--- config.mk ---
export PLATFORM = asap7
export DESIGN_NAME = instruction_queue
export DESIGN_NICKNAME = d
export VERILOG_FILES = /design/src/rtl/instruction_queue.sv
export SDC_FILE = /design/constraint.sdc
export NUM_CORES = 1
export LEC_CHECK = 0
export ABC_AREA = 1
export BUFFER_PORTS_ARGS = -buffer_cell BUFx4_ASAP7_75t_R
export CAP_MARGIN = 5
export CORE_ASPECT_RATIO = 1.4
export CORE_MARGIN = 1
export CORE_UTILIZATION = 58
export CORNER = TC
export CTS_BUF_LIST = BUFx4_ASAP7_75t_R BUFx8_ASAP7_75t_R BUFx16f_ASAP7_75t_R
export CTS_CLUSTER_SIZE = 25
export DETAILED_ROUTE_END_ITERATION = 6
export PLACE_DENSITY = 0.8
export SLEW_MARGIN = 20
export SYNTH_ARGS = -nofsm -noshare
export SYNTH_HDL_FRONTEND = slang
export SYNTH_SLANG_ARGS = --single-unit
--- constraint.sdc ---
# times in ps, capacitances in fF
create_clock -name clock -period 863 [get_ports clock]
set_clock_uncertainty 20 [all_clocks]
set_input_delay 86.3 -clock clock [delete_from_list [all_inputs] [get_ports clock]]
set_output_delay 86.3 -clock clock [all_outputs]
set_load 3 [all_outputs]
--- src/rtl/instruction_queue.sv ---
`default_nettype none
// +--------------------------------------------------------------------------+
// | instruction_queue : circular-buffer instruction FIFO that decodes the    |
// |   head entry into opcode / target_address fields.                        |
// | Optional macro INSTRUCTION_QUEUE_BYPASS_EN: empty-queue bypass path.     |
// | Revision: 1.0                                                            |
// +--------------------------------------------------------------------------+
module instruction_queue #(
   parameter int WIDTH    = 32,
   parameter int OPCODE_W = 6,
   parameter int DEPTH    = 4
) (
   input  logic                      clock,
   input  logic                      reset,
   input  logic                      flush,
   input  logic                      in_valid,
   output logic                      in_ready,
   input  logic [WIDTH-1:0]          in_instr,
   output logic                      out_valid,
   input  logic                      out_ready,
   output logic [OPCODE_W-1:0]       opcode,
   output logic [WIDTH-OPCODE_W-1:0] target_address,
   output logic [$clog2(DEPTH):0]    count
);

   localparam int AW = $clog2(DEPTH);
   localparam logic [AW:0] c_full = (AW+1)'(DEPTH);

   logic [WIDTH-1:0] r_mem [DEPTH];
   logic [AW-1:0]    r_wr_ptr;
   logic [AW-1:0]    r_rd_ptr;
   logic [AW:0]      r_count;

   logic             w_empty;
   logic             w_full;
   logic             w_bypass;
   logic             w_bypass_take;
   logic             w_push;
   logic             w_pop;
   logic [WIDTH-1:0] w_head;

   assign w_empty = (r_count == '0);
   assign w_full  = (r_count == c_full);

`ifdef INSTRUCTION_QUEUE_BYPASS_EN
   // An empty queue presents the incoming word directly to the consumer.
   assign w_bypass = w_empty && in_valid;
`else
   assign w_bypass = 1'b0;
`endif

   assign w_bypass_take = w_bypass && out_ready;
   assign w_head        = w_bypass ? in_instr : r_mem[r_rd_ptr];

   assign in_ready  = !w_full;
   assign out_valid = !w_empty || w_bypass;
   assign count     = r_count;

   // A bypassed word is consumed without touching storage or the pointers.
   assign w_push = in_valid && in_ready && !w_bypass_take;
   assign w_pop  = !w_empty && out_ready;

   assign opcode         = out_valid ? w_head[WIDTH-1 -: OPCODE_W]       : '0;
   assign target_address = out_valid ? w_head[WIDTH-OPCODE_W-1:0]        : '0;

   always_ff @(posedge clock or posedge reset) begin
      if (reset) begin
         r_wr_ptr <= '0;
         r_rd_ptr <= '0;
         r_count  <= '0;
         for (int i = 0; i < DEPTH; i++) begin
            r_mem[i] <= '0;
         end
      end else if (flush) begin
         // Storage contents are deliberately left intact on flush.
         r_wr_ptr <= '0;
         r_rd_ptr <= '0;
         r_count  <= '0;
      end else begin
         if (w_push) begin
            r_mem[r_wr_ptr] <= in_instr;
            r_wr_ptr        <= r_wr_ptr + 1'b1;
         end
         if (w_pop) begin
            r_rd_ptr <= r_rd_ptr + 1'b1;
         end
         if (w_push && !w_pop) begin
            r_count <= r_count + 1'b1;
         end else if (!w_push && w_pop) begin
            r_count <= r_count - 1'b1;
         end
      end
   end

endmodule
`default_nettype wire
# Word-level counts from Yosys, hierarchy flattened

Index checks and enable logic that the tools add are counted.

Bitwise gates (word level): 3
Reduce and logical (&&, ||, !) cells: 14
Magnitude comparators: 3
Div/mod/pow operators: 0
Equal/unequal tests: 1
Shift-type cells: 0
$add $sub $neg: 4
$mul: 0
Multiplexer cells: 15

Operators by type and width:

| operator            | number |
|---|---|
| $bwmux 128          | 1 |
| $mux 32             | 3 |
| $bmux 32 s2         | 1 |
| $demux 32 s2        | 1 |
| $mux 26             | 1 |
| $mux 3              | 3 |
| $mux 2              | 4 |
| $ge 3x3->1 const B  | 2 |
| $mux 6              | 1 |
| $not 2->3           | 2 |
| $logic_and 1x1->1   | 5 |
| $add 2x1->2 const B | 2 |
| $logic_not 1->1     | 4 |
| $reduce_bool 2->1   | 2 |
| $add 3x1->3 const B | 1 |
| $eq 3x3->1 const B  | 1 |
| $logic_not 3->1     | 1 |
| $lt 3x1->1 const B  | 1 |
| $reduce_bool 3->1   | 1 |
| $sub 3x1->3 const B | 1 |
| $reduce_and 2->1    | 1 |
| $not 1->1           | 1 |

Memories kept: 0
Bits in read-only memories: 0
Input bits: 37
Bits in writable memories: 0
Word-level logic and storage cells: 47
Output and inout port bits: 37
Register bits: 135
Latch bits: 0

# Depth between registers and ports, before layout

Gate-level depths: netlist of the first run.

Depth after elaboration: 8
Gate-level depth with buffers: 9

# Worst setup path before layout of the first run

Ideal clock, no wire load.

Path type: register to output
Start point: reg r_count[0] (netlist: count[0])
End point: out opcode[0]
Cell stages (with the launch flop): 5
Data required time: 756.7 ps
Arrival time: 218.0 ps
Setup slack: 538.7 ps
Cells stage by stage: DFFASRHQNx1 > NAND2x1 > NOR2x1 > BUFx2 > AOI21x1

Longest elaborated chain between the ends: 2

RTL lines:

| what                   | line | RTL |
|---|---|---|
| start, declared        | 32   | `logic [AW:0] r_count;` |
| start signal, assigned | 88   | `r_count <= r_count + 1'b1;` |
| start signal, assigned | 90   | `r_count <= r_count - 1'b1;` |
| $logic_not 3->1        | 42   | `assign w_empty = (r_count == '0);` |
| $mux 6                 | 63   | `assign opcode = out_valid ? w_head[WIDTH-1 -: OPCODE_W] : '0;` |
| end, declared          | 21   | `output logic [OPCODE_W-1:0] opcode,` |

Every way passes these cells.

# Final worst setup path of the first run

Start point: reg r_count[2] (netlist: count[2])
End point: out opcode[4]

Same word-level chain as after synthesis.

==> reports/summary.txt, run 1 <==
share of cells above drive strength 1: 32.9%
Slew HR: 31.3%
DR WL M3: 1040 µm
drt first pass iters: 4
post-synthesis register bit count: 135
Worst Path Max Fanout: 33
routed vias/inst: 6.92
PortBufs: 73
main area contributors after synthesis: DFFASRHQNx1 (51%), OA21x2 (13%), NAND2x1 (12%), AO21x1 (11%), AOI21x1 (4.2%)
PwrDens: 8300 nW/µm²
area share of the largest cell type after synthesis: 50.7%
vias in the first global route: 6647
total grt overflow: 0
Worst-Margin Slew: 220 ps
worst slack, placed: 448 ps
fin crit period: 491 ps
die area: 232 µm²
M2 Wirelength: 678 µm
Async SR Flop Fraction: 100%
PnR worst setup slack: 372 ps
period utilisation layout: 56.9%
Nets: 915
Mean Syn Cell Area: 0.154 µm²
fin util: 71.9%
total power: 0.00102 W
sequential-to-total area share from yosys stat: 50.7%
worst endpoint required time: 757 ps
most common cell after layout, fill and taps aside: NAND2x1
Rows: 57
Ys Warns: 1
worst min path class: in -> reg
global-route wire length before repair: 3210 µm
via count: 6959
die height: 17.6 µm
Crit. End Element: primary output
Core ar.: 171 µm²
M4 wire len: 194 µm
largest net degree at the start of global routing: 78
Inserted Diodes: 0
Worst-Skew Late Latency: 105 ps
outcome: finished, final reports clean
Final GP Congestion: 0.539
fin. max-slew vios: 0
Worst R2R Path Depth: 6
Clock Pin Slew Worst Setup and Hold Paths: 15 ps
Crit Path Category: reg -> out
most frequent cells in the layout: NAND2x1 (140), DFFASRHQNx1 (135), TIEHIx1 (135)
Synth Cell Area: 101 µm²
DP HPWL: 1160 µm
startpoint types: register
Area growth, synth to finish: 21.9%
leading area contributor after synthesis: DFFASRHQNx1
final hold vios: 0
Starting Density: 59.0%
dominant synthesized flop cell: DFFASRHQNx1
placed inst area: 113 µm²
Synth Instances: 656
Peak VDD IR: 4.43 mV
drt first-iter violations: 125
Synth cell types: 24
fmax: 2040 MHz
final setup vio count: 0
H-tree depth reported by CTS: 4
unrepaired setup endpoints after global routing: false
MaxCap Viol Count: 0
final setup TNS: 0 ps
CTS sink cnt: 135
CP Data Arrival Time: 384 ps
Min-Delay Path Depth: 3
static leakage: 91.8 nW
Fillers: 855
Ports: 74
# DRC: 0
GR Util All Layers: 10.6%
root buf cell: BUFx4
post-route cell area: 123 µm²
Total Wirelength: 1960 µm
CTS Buffer Depth: 2
Num CTS Buffers: 17
post-route ant nets: 0
CTS tree: built
Die Width: 13.2 µm
Routed WL per cell: 1.95 µm
==> power by group <==
part,switching [W],internal [W]
clock,0.0000862,0.000153
sequential,0.0000565,0.000298
combinational,0.000198,0.000230
total,0.000341,0.000682
==> metrics by stage <==
| stage | hold WS (ps) | instances |
|---|---|---|
| 6_report | 8.90 | 1005 |
| 4_1_cts | 3.56 | 999 |
| 5_1_grt | 5.85 | 1005 |
| 3_5_place_dp | 45.2 | 934 |
| 3_3_place_gp | 44.8 | 934 |
| 2_1_floorplan | 42.2 | 790 |
==> area by class of cell <==
class	count	area, µm²	share of cell area [%]
Tap cell	114	3.32	2.70
Clock buffer	22	6.04	4.90
Inverter	13	0.685	0.556
Timing Repair Buffer	120	11.5	9.35
Tie cell	135	5.90	4.79
Multi-Input combinational cell	456	43.7	35.5
Clock inverter	10	0.846	0.687
Sequential cell	135	51.2	41.5
==> sequential cells by signal, summed over array words and instances, names as in the netlist <==
signal,flops
count,3
r_wr_ptr,2
r_mem,128
r_rd_ptr,2
==> layer usage <==
layer	track usage (%)	vias to the layer above	share of wire, %
M7	0	-	0
M6	0	0	0
M5	2.56	0	2.2
M4	2.71	52	9.9
M3	22.7	442	53
M2	23.9	3935	35
M1	-	2530	-
==> critical path, cell delays in order (launching register included) <==
cell and delay (ps):
DFFASRHQNx1 92, INVx5 20, NOR2x1 14, BUFx3 77, AOI21x1 29, BUFx4 38
==> final timing paths <==
path | to | startpoint | slack (ps)
hold / removal | r_mem[97] | in_instr[1] | 9
setup reg to reg | r_mem[124] | count[2] | 438
hold reg to reg | count[1] | count[1] | 46
max in group asynchronous | r_mem[74] | reset | 633
setup / recovery | opcode[4] | count[2] | 372
min in group asynchronous | r_mem[87] | reset | 20
==> cells by family (layout without fill, tap and decap cells) <==
logic type      Yosys count  in the layout  synth area share [%]
compound gates          299            299                  29.0
xor+xnor                  1              1                 0.159
buf+inv                  64            165                  6.06
flops                   135            135                  50.7
other cells               1            135                0.0433
simple gates            156            156                  14.0
==> repair_timing <==
item,CTS,global route
hold endpoints to repair,129,2
hold buffers,33,2
gates resized for setup,0,0
setup buffers,0,0
==> synthesized netlist by cell type (3+ instances only) <==
cell / n
AND2x2: 3
NOR2x1: 3
AOI21x1: 36
OAI21x1: 4
BUFx6f: 8
DFFASRHQNx1: 135
BUFx3: 11
NAND2x1: 140
NAND2x2: 4
INVx1: 12
BUFx12f: 5
OA21x2: 128
AO21x1: 129
BUFx2: 25
Power figures use the tool's default switching activity.
==> inputs of run 2 (changes only) <==
--- a/config.mk
+++ b/config.mk
@@ -10,12 +10,12 @@
 export CAP_MARGIN = 5
 export CORE_ASPECT_RATIO = 1.4
 export CORE_MARGIN = 1
-export CORE_UTILIZATION = 58
+export CORE_UTILIZATION = 54
 export CORNER = TC
 export CTS_BUF_LIST = BUFx4_ASAP7_75t_R BUFx8_ASAP7_75t_R BUFx16f_ASAP7_75t_R
 export CTS_CLUSTER_SIZE = 25
 export DETAILED_ROUTE_END_ITERATION = 6
-export PLACE_DENSITY = 0.8
+export PLACE_DENSITY = 0.78
 export SLEW_MARGIN = 20
 export SYNTH_ARGS = -nofsm -noshare
 export SYNTH_HDL_FRONTEND = slang
==> constraint.sdc (replaced) <==
# times in ps, capacitances in fF
create_clock -name clock -period 421 [get_ports clock]
set_clock_uncertainty 20 [all_clocks]
set_input_delay 42.1 -clock clock [delete_from_list [all_inputs] [get_ports clock]]
set_output_delay 42.1 -clock clock [all_outputs]
set_load 3 [all_outputs]
==> run 2 against run 1 <==
- sequential cell count unchanged
- highest routed layer unchanged
- critical path type unchanged
- clock-buffer cell count shrank 4
- design area increased by 7.1%
- clock power rose by 93%
- non-clock buffer count up 118
==> reports/summary.txt, run 2 (synthesized netlist as in run 1, its figures left out) <==
outcome: finished, final reports clean (unchanged)
PwrDens: 16200 nW/µm² (was 8300 nW/µm²)
Worst-Margin Slew: 123 ps (was 220 ps)
Routed WL per cell: 1.89 µm (was 1.95 µm)
Crit. Startpoint: r_rd_ptr[0] (was count[2])
PortBufs: 73 (unchanged)
# DRC: 0 (unchanged)
Ports: 74 (unchanged)
routed vias/inst: 6.69 (was 6.92)
total grt overflow: 0 (unchanged)
period utilisation layout: 97.7%
share of cells above drive strength 1: 41.0% (was 32.9%)
cells along the critical path: BUFx10 > AO21x1 > AO21x1 > AOI21x1 > BUFx4 (was INVx5 > NOR2x1 > BUFx3 > AOI21x1 > BUFx4)
Peak VDD IR: 5.36 mV (was 4.43 mV)
max reg flops: 128 (unchanged)
static leakage: 101 nW (was 91.8 nW)
Rows: 59 (was 57)
Die Width: 13.6 µm (was 13.2 µm)
H-tree depth reported by CTS: 4 (unchanged)
worst min path class: in -> reg (unchanged)
CTS sink cnt: 135 (unchanged)
vias in the first global route: 7236 (was 6647)
CTS tree: built (unchanged)
die area: 247 µm² (was 232 µm²)
worst endpoint required time: 359 ps (was 757 ps)
fmax: 2430 MHz
Worst Path Max Fanout: 66 (was 33)
final setup TNS: 0 ps (unchanged)
Crit-path slowest cell: DFFASRHQNx1 (unchanged)
Final GP Congestion: 0.553 (was 0.539)
startpoint types: register (unchanged)
worst setup path endpoint: target_address[1] (was opcode[4])
DP HPWL: 1240 µm (was 1160 µm)
via count: 7543 (was 6959)
largest net degree at the start of global routing: 76 (was 78)
unrepaired setup endpoints after global routing: false (unchanged)
Num CTS Buffers: 17 (unchanged)
PnR worst setup slack: 9.87 ps (was 372 ps)
Inserted Diodes: 0 (unchanged)
R2R Path Start: count[1] (was count[2])
fin crit period: 411 ps
Total Wirelength: 2130 µm (was 1960 µm)
Slew HR: 61.6% (was 31.3%)
die height: 18.2 µm (was 17.6 µm)
most frequent cells in the layout: BUFx2 (147), NAND2x1 (139), DFFASRHQNx1 (135), TIEHIx1 (135), AO21x1 (129) (was NAND2x1 (140), DFFASRHQNx1 (135), TIEHIx1 (135))
CP Data Arrival Time: 349 ps (was 384 ps)
most common cell after layout, fill and taps aside: BUFx2 (was NAND2x1)
GR Util All Layers: 10.9% (was 10.6%)
total power: 0.00213 W (was 0.00102 W)
drt first-iter violations: 130 (was 125)
Crit Path Category: reg -> out (unchanged)
worst slack, placed: 86.6 ps (was 448 ps)
root buf cell: BUFx4 (unchanged)
R2R setup slack: 52 ps (was 438 ps)
cell with the most instances on the worst path: AO21x1
Core ar.: 183 µm² (was 171 µm²)
global-route wire length before repair: 3470 µm (was 3210 µm)
Crit. End Element: primary output (unchanged)
final setup vio count: 0 (unchanged)
Starting Density: 55.1% (was 59.0%)
fin. max-slew vios: 0 (unchanged)
Worst R2R Path Depth: 8 (was 6)
drt first pass iters: 3 (was 4)
post-route ant nets: 0 (unchanged)
Area growth, synth to finish: 30.6% (was 21.9%)
CTS Buffer Depth: 2 (unchanged)
Top reg by flops: r_mem (unchanged)
worst r2r dst: r_mem[124] (unchanged)
final hold vios: 0 (unchanged)
placed insts: 944 (was 934)
CP max stage delay: 77 ps (was 92 ps)
Worst-Skew Late Latency: 107 ps (was 105 ps)
Nets: 1034 (was 915)
MaxCap Viol Count: 0 (unchanged)
Finished Layout Cells: 1128 (was 1005)
Clock Pin Slew Worst Setup and Hold Paths: 14 ps (was 15 ps)
run 2: changes by cell type in the layout (fill, tap and decap cells not counted), sizes merged:
cell,before,now
BUF,142,256
INV,23,28
run 2: layout make-up:
type | instances | area [µm²]
clock buffers | 18 | 5.34
clock inverters | 14 | 1.02
fillers | 904 | 51.3
inverters | 13 | 0.729
multi-input cells | 456 | 43.7
flip-flops and latches | 135 | 51.2
well taps | 118 | 3.44
tie cells | 135 | 5.90
repair buffers | 238 | 20.5
repair inverters | 1 | 0.0583
run 2: metal layers:
layer / global-route usage [%] / share of wire [%] / wire length, µm / vias up
M1: - / - / - / 2768
M2: 24.4 / 32 / 692 / 4173
M3: 23.5 / 54 / 1150 / 548
M4: 3.12 / 11 / 243 / 54
M5: 2.46 / 2.1 / 44 / 0
M6: 0 / 0 / 0 / 0
M7: 0 / 0 / 0 / -
run 2: critical path: cells and delay by family (launching register included):
kind / cells / cell delay [ps]
buffers and inverters: 2 / 83
DFF: 1 / 77
AOI/OAI and AO/OA: 3 / 70
run 2: per-stage QoR:
| stage | hold WS, ps | utilization, % | area (µm²) |
|---|---|---|---|
| final | 2.06 | 72.0 | 132 |
| after global placement | 43.8 | 62.3 | 114 |
| after global routing | 0.0173 | 72.0 | 132 |
| after floorplan | 32.8 | - | 107 |
| after detailed placement | 45.7 | 62.3 | 114 |
| after CTS | 0.596 | 71.5 | 131 |
run 2: worst min path at each step:
| stage | from | end | slack (ps) | cells after the start |
|---|---|---|---|---|
| finish | in_instr[18] | r_mem[50] | 2 | 5 |
| floorplan | in_instr[0] | r_mem[0] | 33 | 1 |
| global route | in_instr[8] | r_mem[40] | 0.02 | 5 |
| detailed placement | count[1] | count[1] | 46 | 1 |
| CTS | out_ready | r_rd_ptr[0] | 0.6 | 7 |
| global placement | count[1] | count[1] | 44 | 1 |
run 2: what timing repair did:
item / CTS / global route
hold buffers: 142 / 6
setup buffers: 0 / 3
gates cloned: 0 / 1
endpoints found under the setup margin: 32 / 30
hold endpoints to repair: 195 / 16
run 2: where the power goes:
part	leakage, nW	switching (W)	internal (W)
combinational	65.3	0.000425	0.000516
sequential	26.1	0.000118	0.000611
clock	9.50	0.000178	0.000285
==> inputs of run 3 (changes only) <==
--- a/config.mk
+++ b/config.mk
@@ -12,7 +12,6 @@
 export CORE_MARGIN = 1
 export CORE_UTILIZATION = 54
 export CORNER = TC
-export CTS_BUF_LIST = BUFx4_ASAP7_75t_R BUFx8_ASAP7_75t_R BUFx16f_ASAP7_75t_R
 export CTS_CLUSTER_SIZE = 25
 export DETAILED_ROUTE_END_ITERATION = 6
 export PLACE_DENSITY = 0.78
==> run 3 against run 2 <==
- the run now ends with hold timing unresolved
- combinational power fell by 6.6%
- non-clock buffer count is 80 lower
- routed wire length shrank 5.2%
- sequential share of layout area up 2.3 points
- global-route usage decreased by 0.44 points
- core utilization decreased by 4.1 points
- sequential power hardly changed
- design area decreased by 5.6%
- via count down 4.0%
- final cell count down 7.2%
- die area unchanged
- critical path type unchanged
- highest routed layer unchanged
==> reports/summary.txt, run 3 (synthesized netlist as in run 1, its figures left out) <==
outcome: complete, but fails checks (was finished, final reports clean)
failing checks: hold timing
cells along the critical path: INVx1 > BUFx3 > AO21x1 > AO21x1 > AOI21x1 > BUFx4 (was BUFx10 > AO21x1 > AO21x1 > AOI21x1 > BUFx4)
MaxCap Viol Count: 0 (unchanged)
clock share of power: 19.2% (was 21.7%)
DR WL M3: 1070 µm (was 1150 µm)
Top reg by flops: r_mem (unchanged)
Inserted Diodes: 0 (unchanged)
Final GP Congestion: 0.553 (unchanged)
most frequent cells in the layout: NAND2x1 (140), DFFASRHQNx1 (135), TIEHIx1 (135) (was BUFx2 (147), NAND2x1 (139), DFFASRHQNx1 (135), TIEHIx1 (135), AO21x1 (129))
routed vias/inst: 6.91 (was 6.69)
Ports: 74 (unchanged)
largest net degree at the start of global routing: 76 (unchanged)
M2 Wirelength: 687 µm (was 692 µm)
worst endpoint required time: 359 ps (about the same)
final setup vio count: 0 (unchanged)
Crit-path slowest cell: DFFASRHQNx1 (unchanged)
# DRC: 0 (unchanged)
post-route ant nets: 0 (unchanged)
post-route cell area: 124 µm² (was 132 µm²)
startpoint types: register (unchanged)
share of cells above drive strength 1: 35.6% (was 41.0%)
combinational power share: 44.2% (was 44.1%)
PwrDens: 16000 nW/µm² (was 16200 nW/µm²)
fin. max-slew vios: 0 (unchanged)
Clock Pin Slew Worst Setup and Hold Paths: 15 ps (was 14 ps)
final hold vios: 3 (was 0)
root buf cell: BUFx4 (unchanged)
Finished Layout Cells: 1047 (was 1128)
unrepaired setup endpoints after global routing: false (unchanged)
PortBufs: 73 (unchanged)
via count: 7238 (was 7543)
Post-CTS Setup Inserts: 0 (unchanged)
worst hold slack: -1.77 ps (was 2.06 ps)
Die Width: 13.6 µm (unchanged)
fin util: 67.9% (was 72.0%)
fin crit period: 404 ps (was 411 ps)
multi-input combinational cell area: 43.7 µm² (about the same)
final setup TNS: 0 ps (unchanged)
Nets: 953 (was 1034)
CTS Buffer Depth: 2 (unchanged)
CP bufs+invs: 3 (was 2)
FF/Latch Area: 51.2 µm² (unchanged)
Slew HR: 37.8% (was 61.6%)
die height: 18.2 µm (unchanged)
global-route wire length before repair: 3330 µm (was 3470 µm)
Crit Path Category: reg -> out (unchanged)
NetSw: 0.000679 W (was 0.000721 W)
worst min path class: in -> async (was in -> reg)
GR Util All Layers: 10.5% (was 10.9%)
Int Power: 0.00131 W (was 0.00141 W)
static leakage: 91.9 nW (was 101 nW)
Routed WL per cell: 1.93 µm (was 1.89 µm)
CTS tree: built (unchanged)
Worst-Margin Slew: 199 ps (was 123 ps)
total grt overflow: 0 (unchanged)
Crit. End Element: primary output (unchanged)
placed insts: 944 (unchanged)
Worst-Skew Late Latency: 84 ps (was 107 ps)
Area growth, synth to finish: 23.2% (was 30.6%)
DP HPWL: 1240 µm (unchanged)
switching share of power: 34.2% (was 33.8%)
Num CTS Buffers: 17 (unchanged)
Starting Density: 55.1% (unchanged)
fmax: 2470 MHz (was 2430 MHz)
cell with the most instances on the worst path: AO21x1 (unchanged)
Crit path max-delay family: buffers and inverters (unchanged)
CTS sink cnt: 135 (unchanged)
Total Wirelength: 2020 µm (was 2130 µm)
Peak VDD IR: 5.08 mV (was 5.36 mV)
H-tree depth reported by CTS: 4 (unchanged)
Rows: 59 (unchanged)
CP max stage delay: 60 ps (was 77 ps)
sequential share of power: 36.6% (was 34.2%)
Worst Path Max Fanout: 23 (was 66)
drt first pass iters: 4 (was 3)
most common cell after layout, fill and taps aside: NAND2x1 (was BUFx2)
CP Data Arrival Time: 342 ps (was 349 ps)
die area: 247 µm² (unchanged)
Fillers: 923 (was 904)
placed inst area: 114 µm² (unchanged)
max reg flops: 128 (unchanged)
M4 wire len: 214 µm (was 243 µm)
Core ar.: 183 µm² (unchanged)
vias in the first global route: 6889 (was 7236)
drt first-iter violations: 93 (was 130)
period utilisation layout: 96.1% (was 97.7%)
## run 3: changes by cell type in the layout (fill, tap and decap cells not counted), sizes merged
cell,delta
INV,-6
BUF,-75
## run 3: worst paths after layout
check	startpoint	to	slack, ps	depth (start not counted)
worst max register to register	count[2]	r_mem[77]	67	7
worst max-delay path	r_rd_ptr[1]	opcode[3]	17	6
worst min-delay path	reset	r_mem[118]	-2	4
max in group asynchronous	reset	r_mem[88]	210	5
min in group clock	flush	count[2]	4	5
worst min register to register	count[1]	count[1]	45	1
## run 3: tightest hold or removal path: stages
cell and delay [ps]:
BUFx2 15, BUFx4 24, BUFx2 21, INVx4 35
## run 3: through the flow
stage                     setup slack (ps)  total power (W)
final                                 16.6          0.00199
after global routing                 0.370          0.00205
after CTS                             12.4          0.00199
after detailed placement              86.6          0.00160
after global placement                91.2          0.00158
after floorplan                        126          0.00139
## run 3: layout make-up
type | instances | area share [%]
Sequential cell | 135 | 41.1
Multi-Input combinational cell | 456 | 35.1
Timing Repair Buffer | 158 | 11.6
Tie cell | 135 | 4.74
Clock buffer | 23 | 3.58
Tap cell | 118 | 2.76
Clock inverter | 9 | 0.586
Inverter | 13 | 0.551
## run 3: layer usage
metal / vias up / global-route usage [%] / share of wire, %
M1: 2606 / - / -
M2: 4061 / 23.8 / 34
M3: 513 / 22.3 / 53
M4: 58 / 2.61 / 11
M5: 0 / 2.75 / 2.4
M6: 0 / 0 / 0
M7: - / 0 / 0
## run 3: timing repair
item	CTS	global route
resized for setup	0	1
setup endpoints to repair	0	7
hold buffers	71	0
hold endpoints to repair	194	0
## run 3: power groups by stage
stage	registers (W)	clock network, W	logic (W)
after floorplan	0.000717	0	0.000678
after global placement	0.000729	0	0.000856
after detailed placement	0.000733	0	0.000866
after CTS	0.000726	0.000384	0.000881
after global routing	0.000736	0.000397	0.000919
final	0.000727	0.000381	0.000879
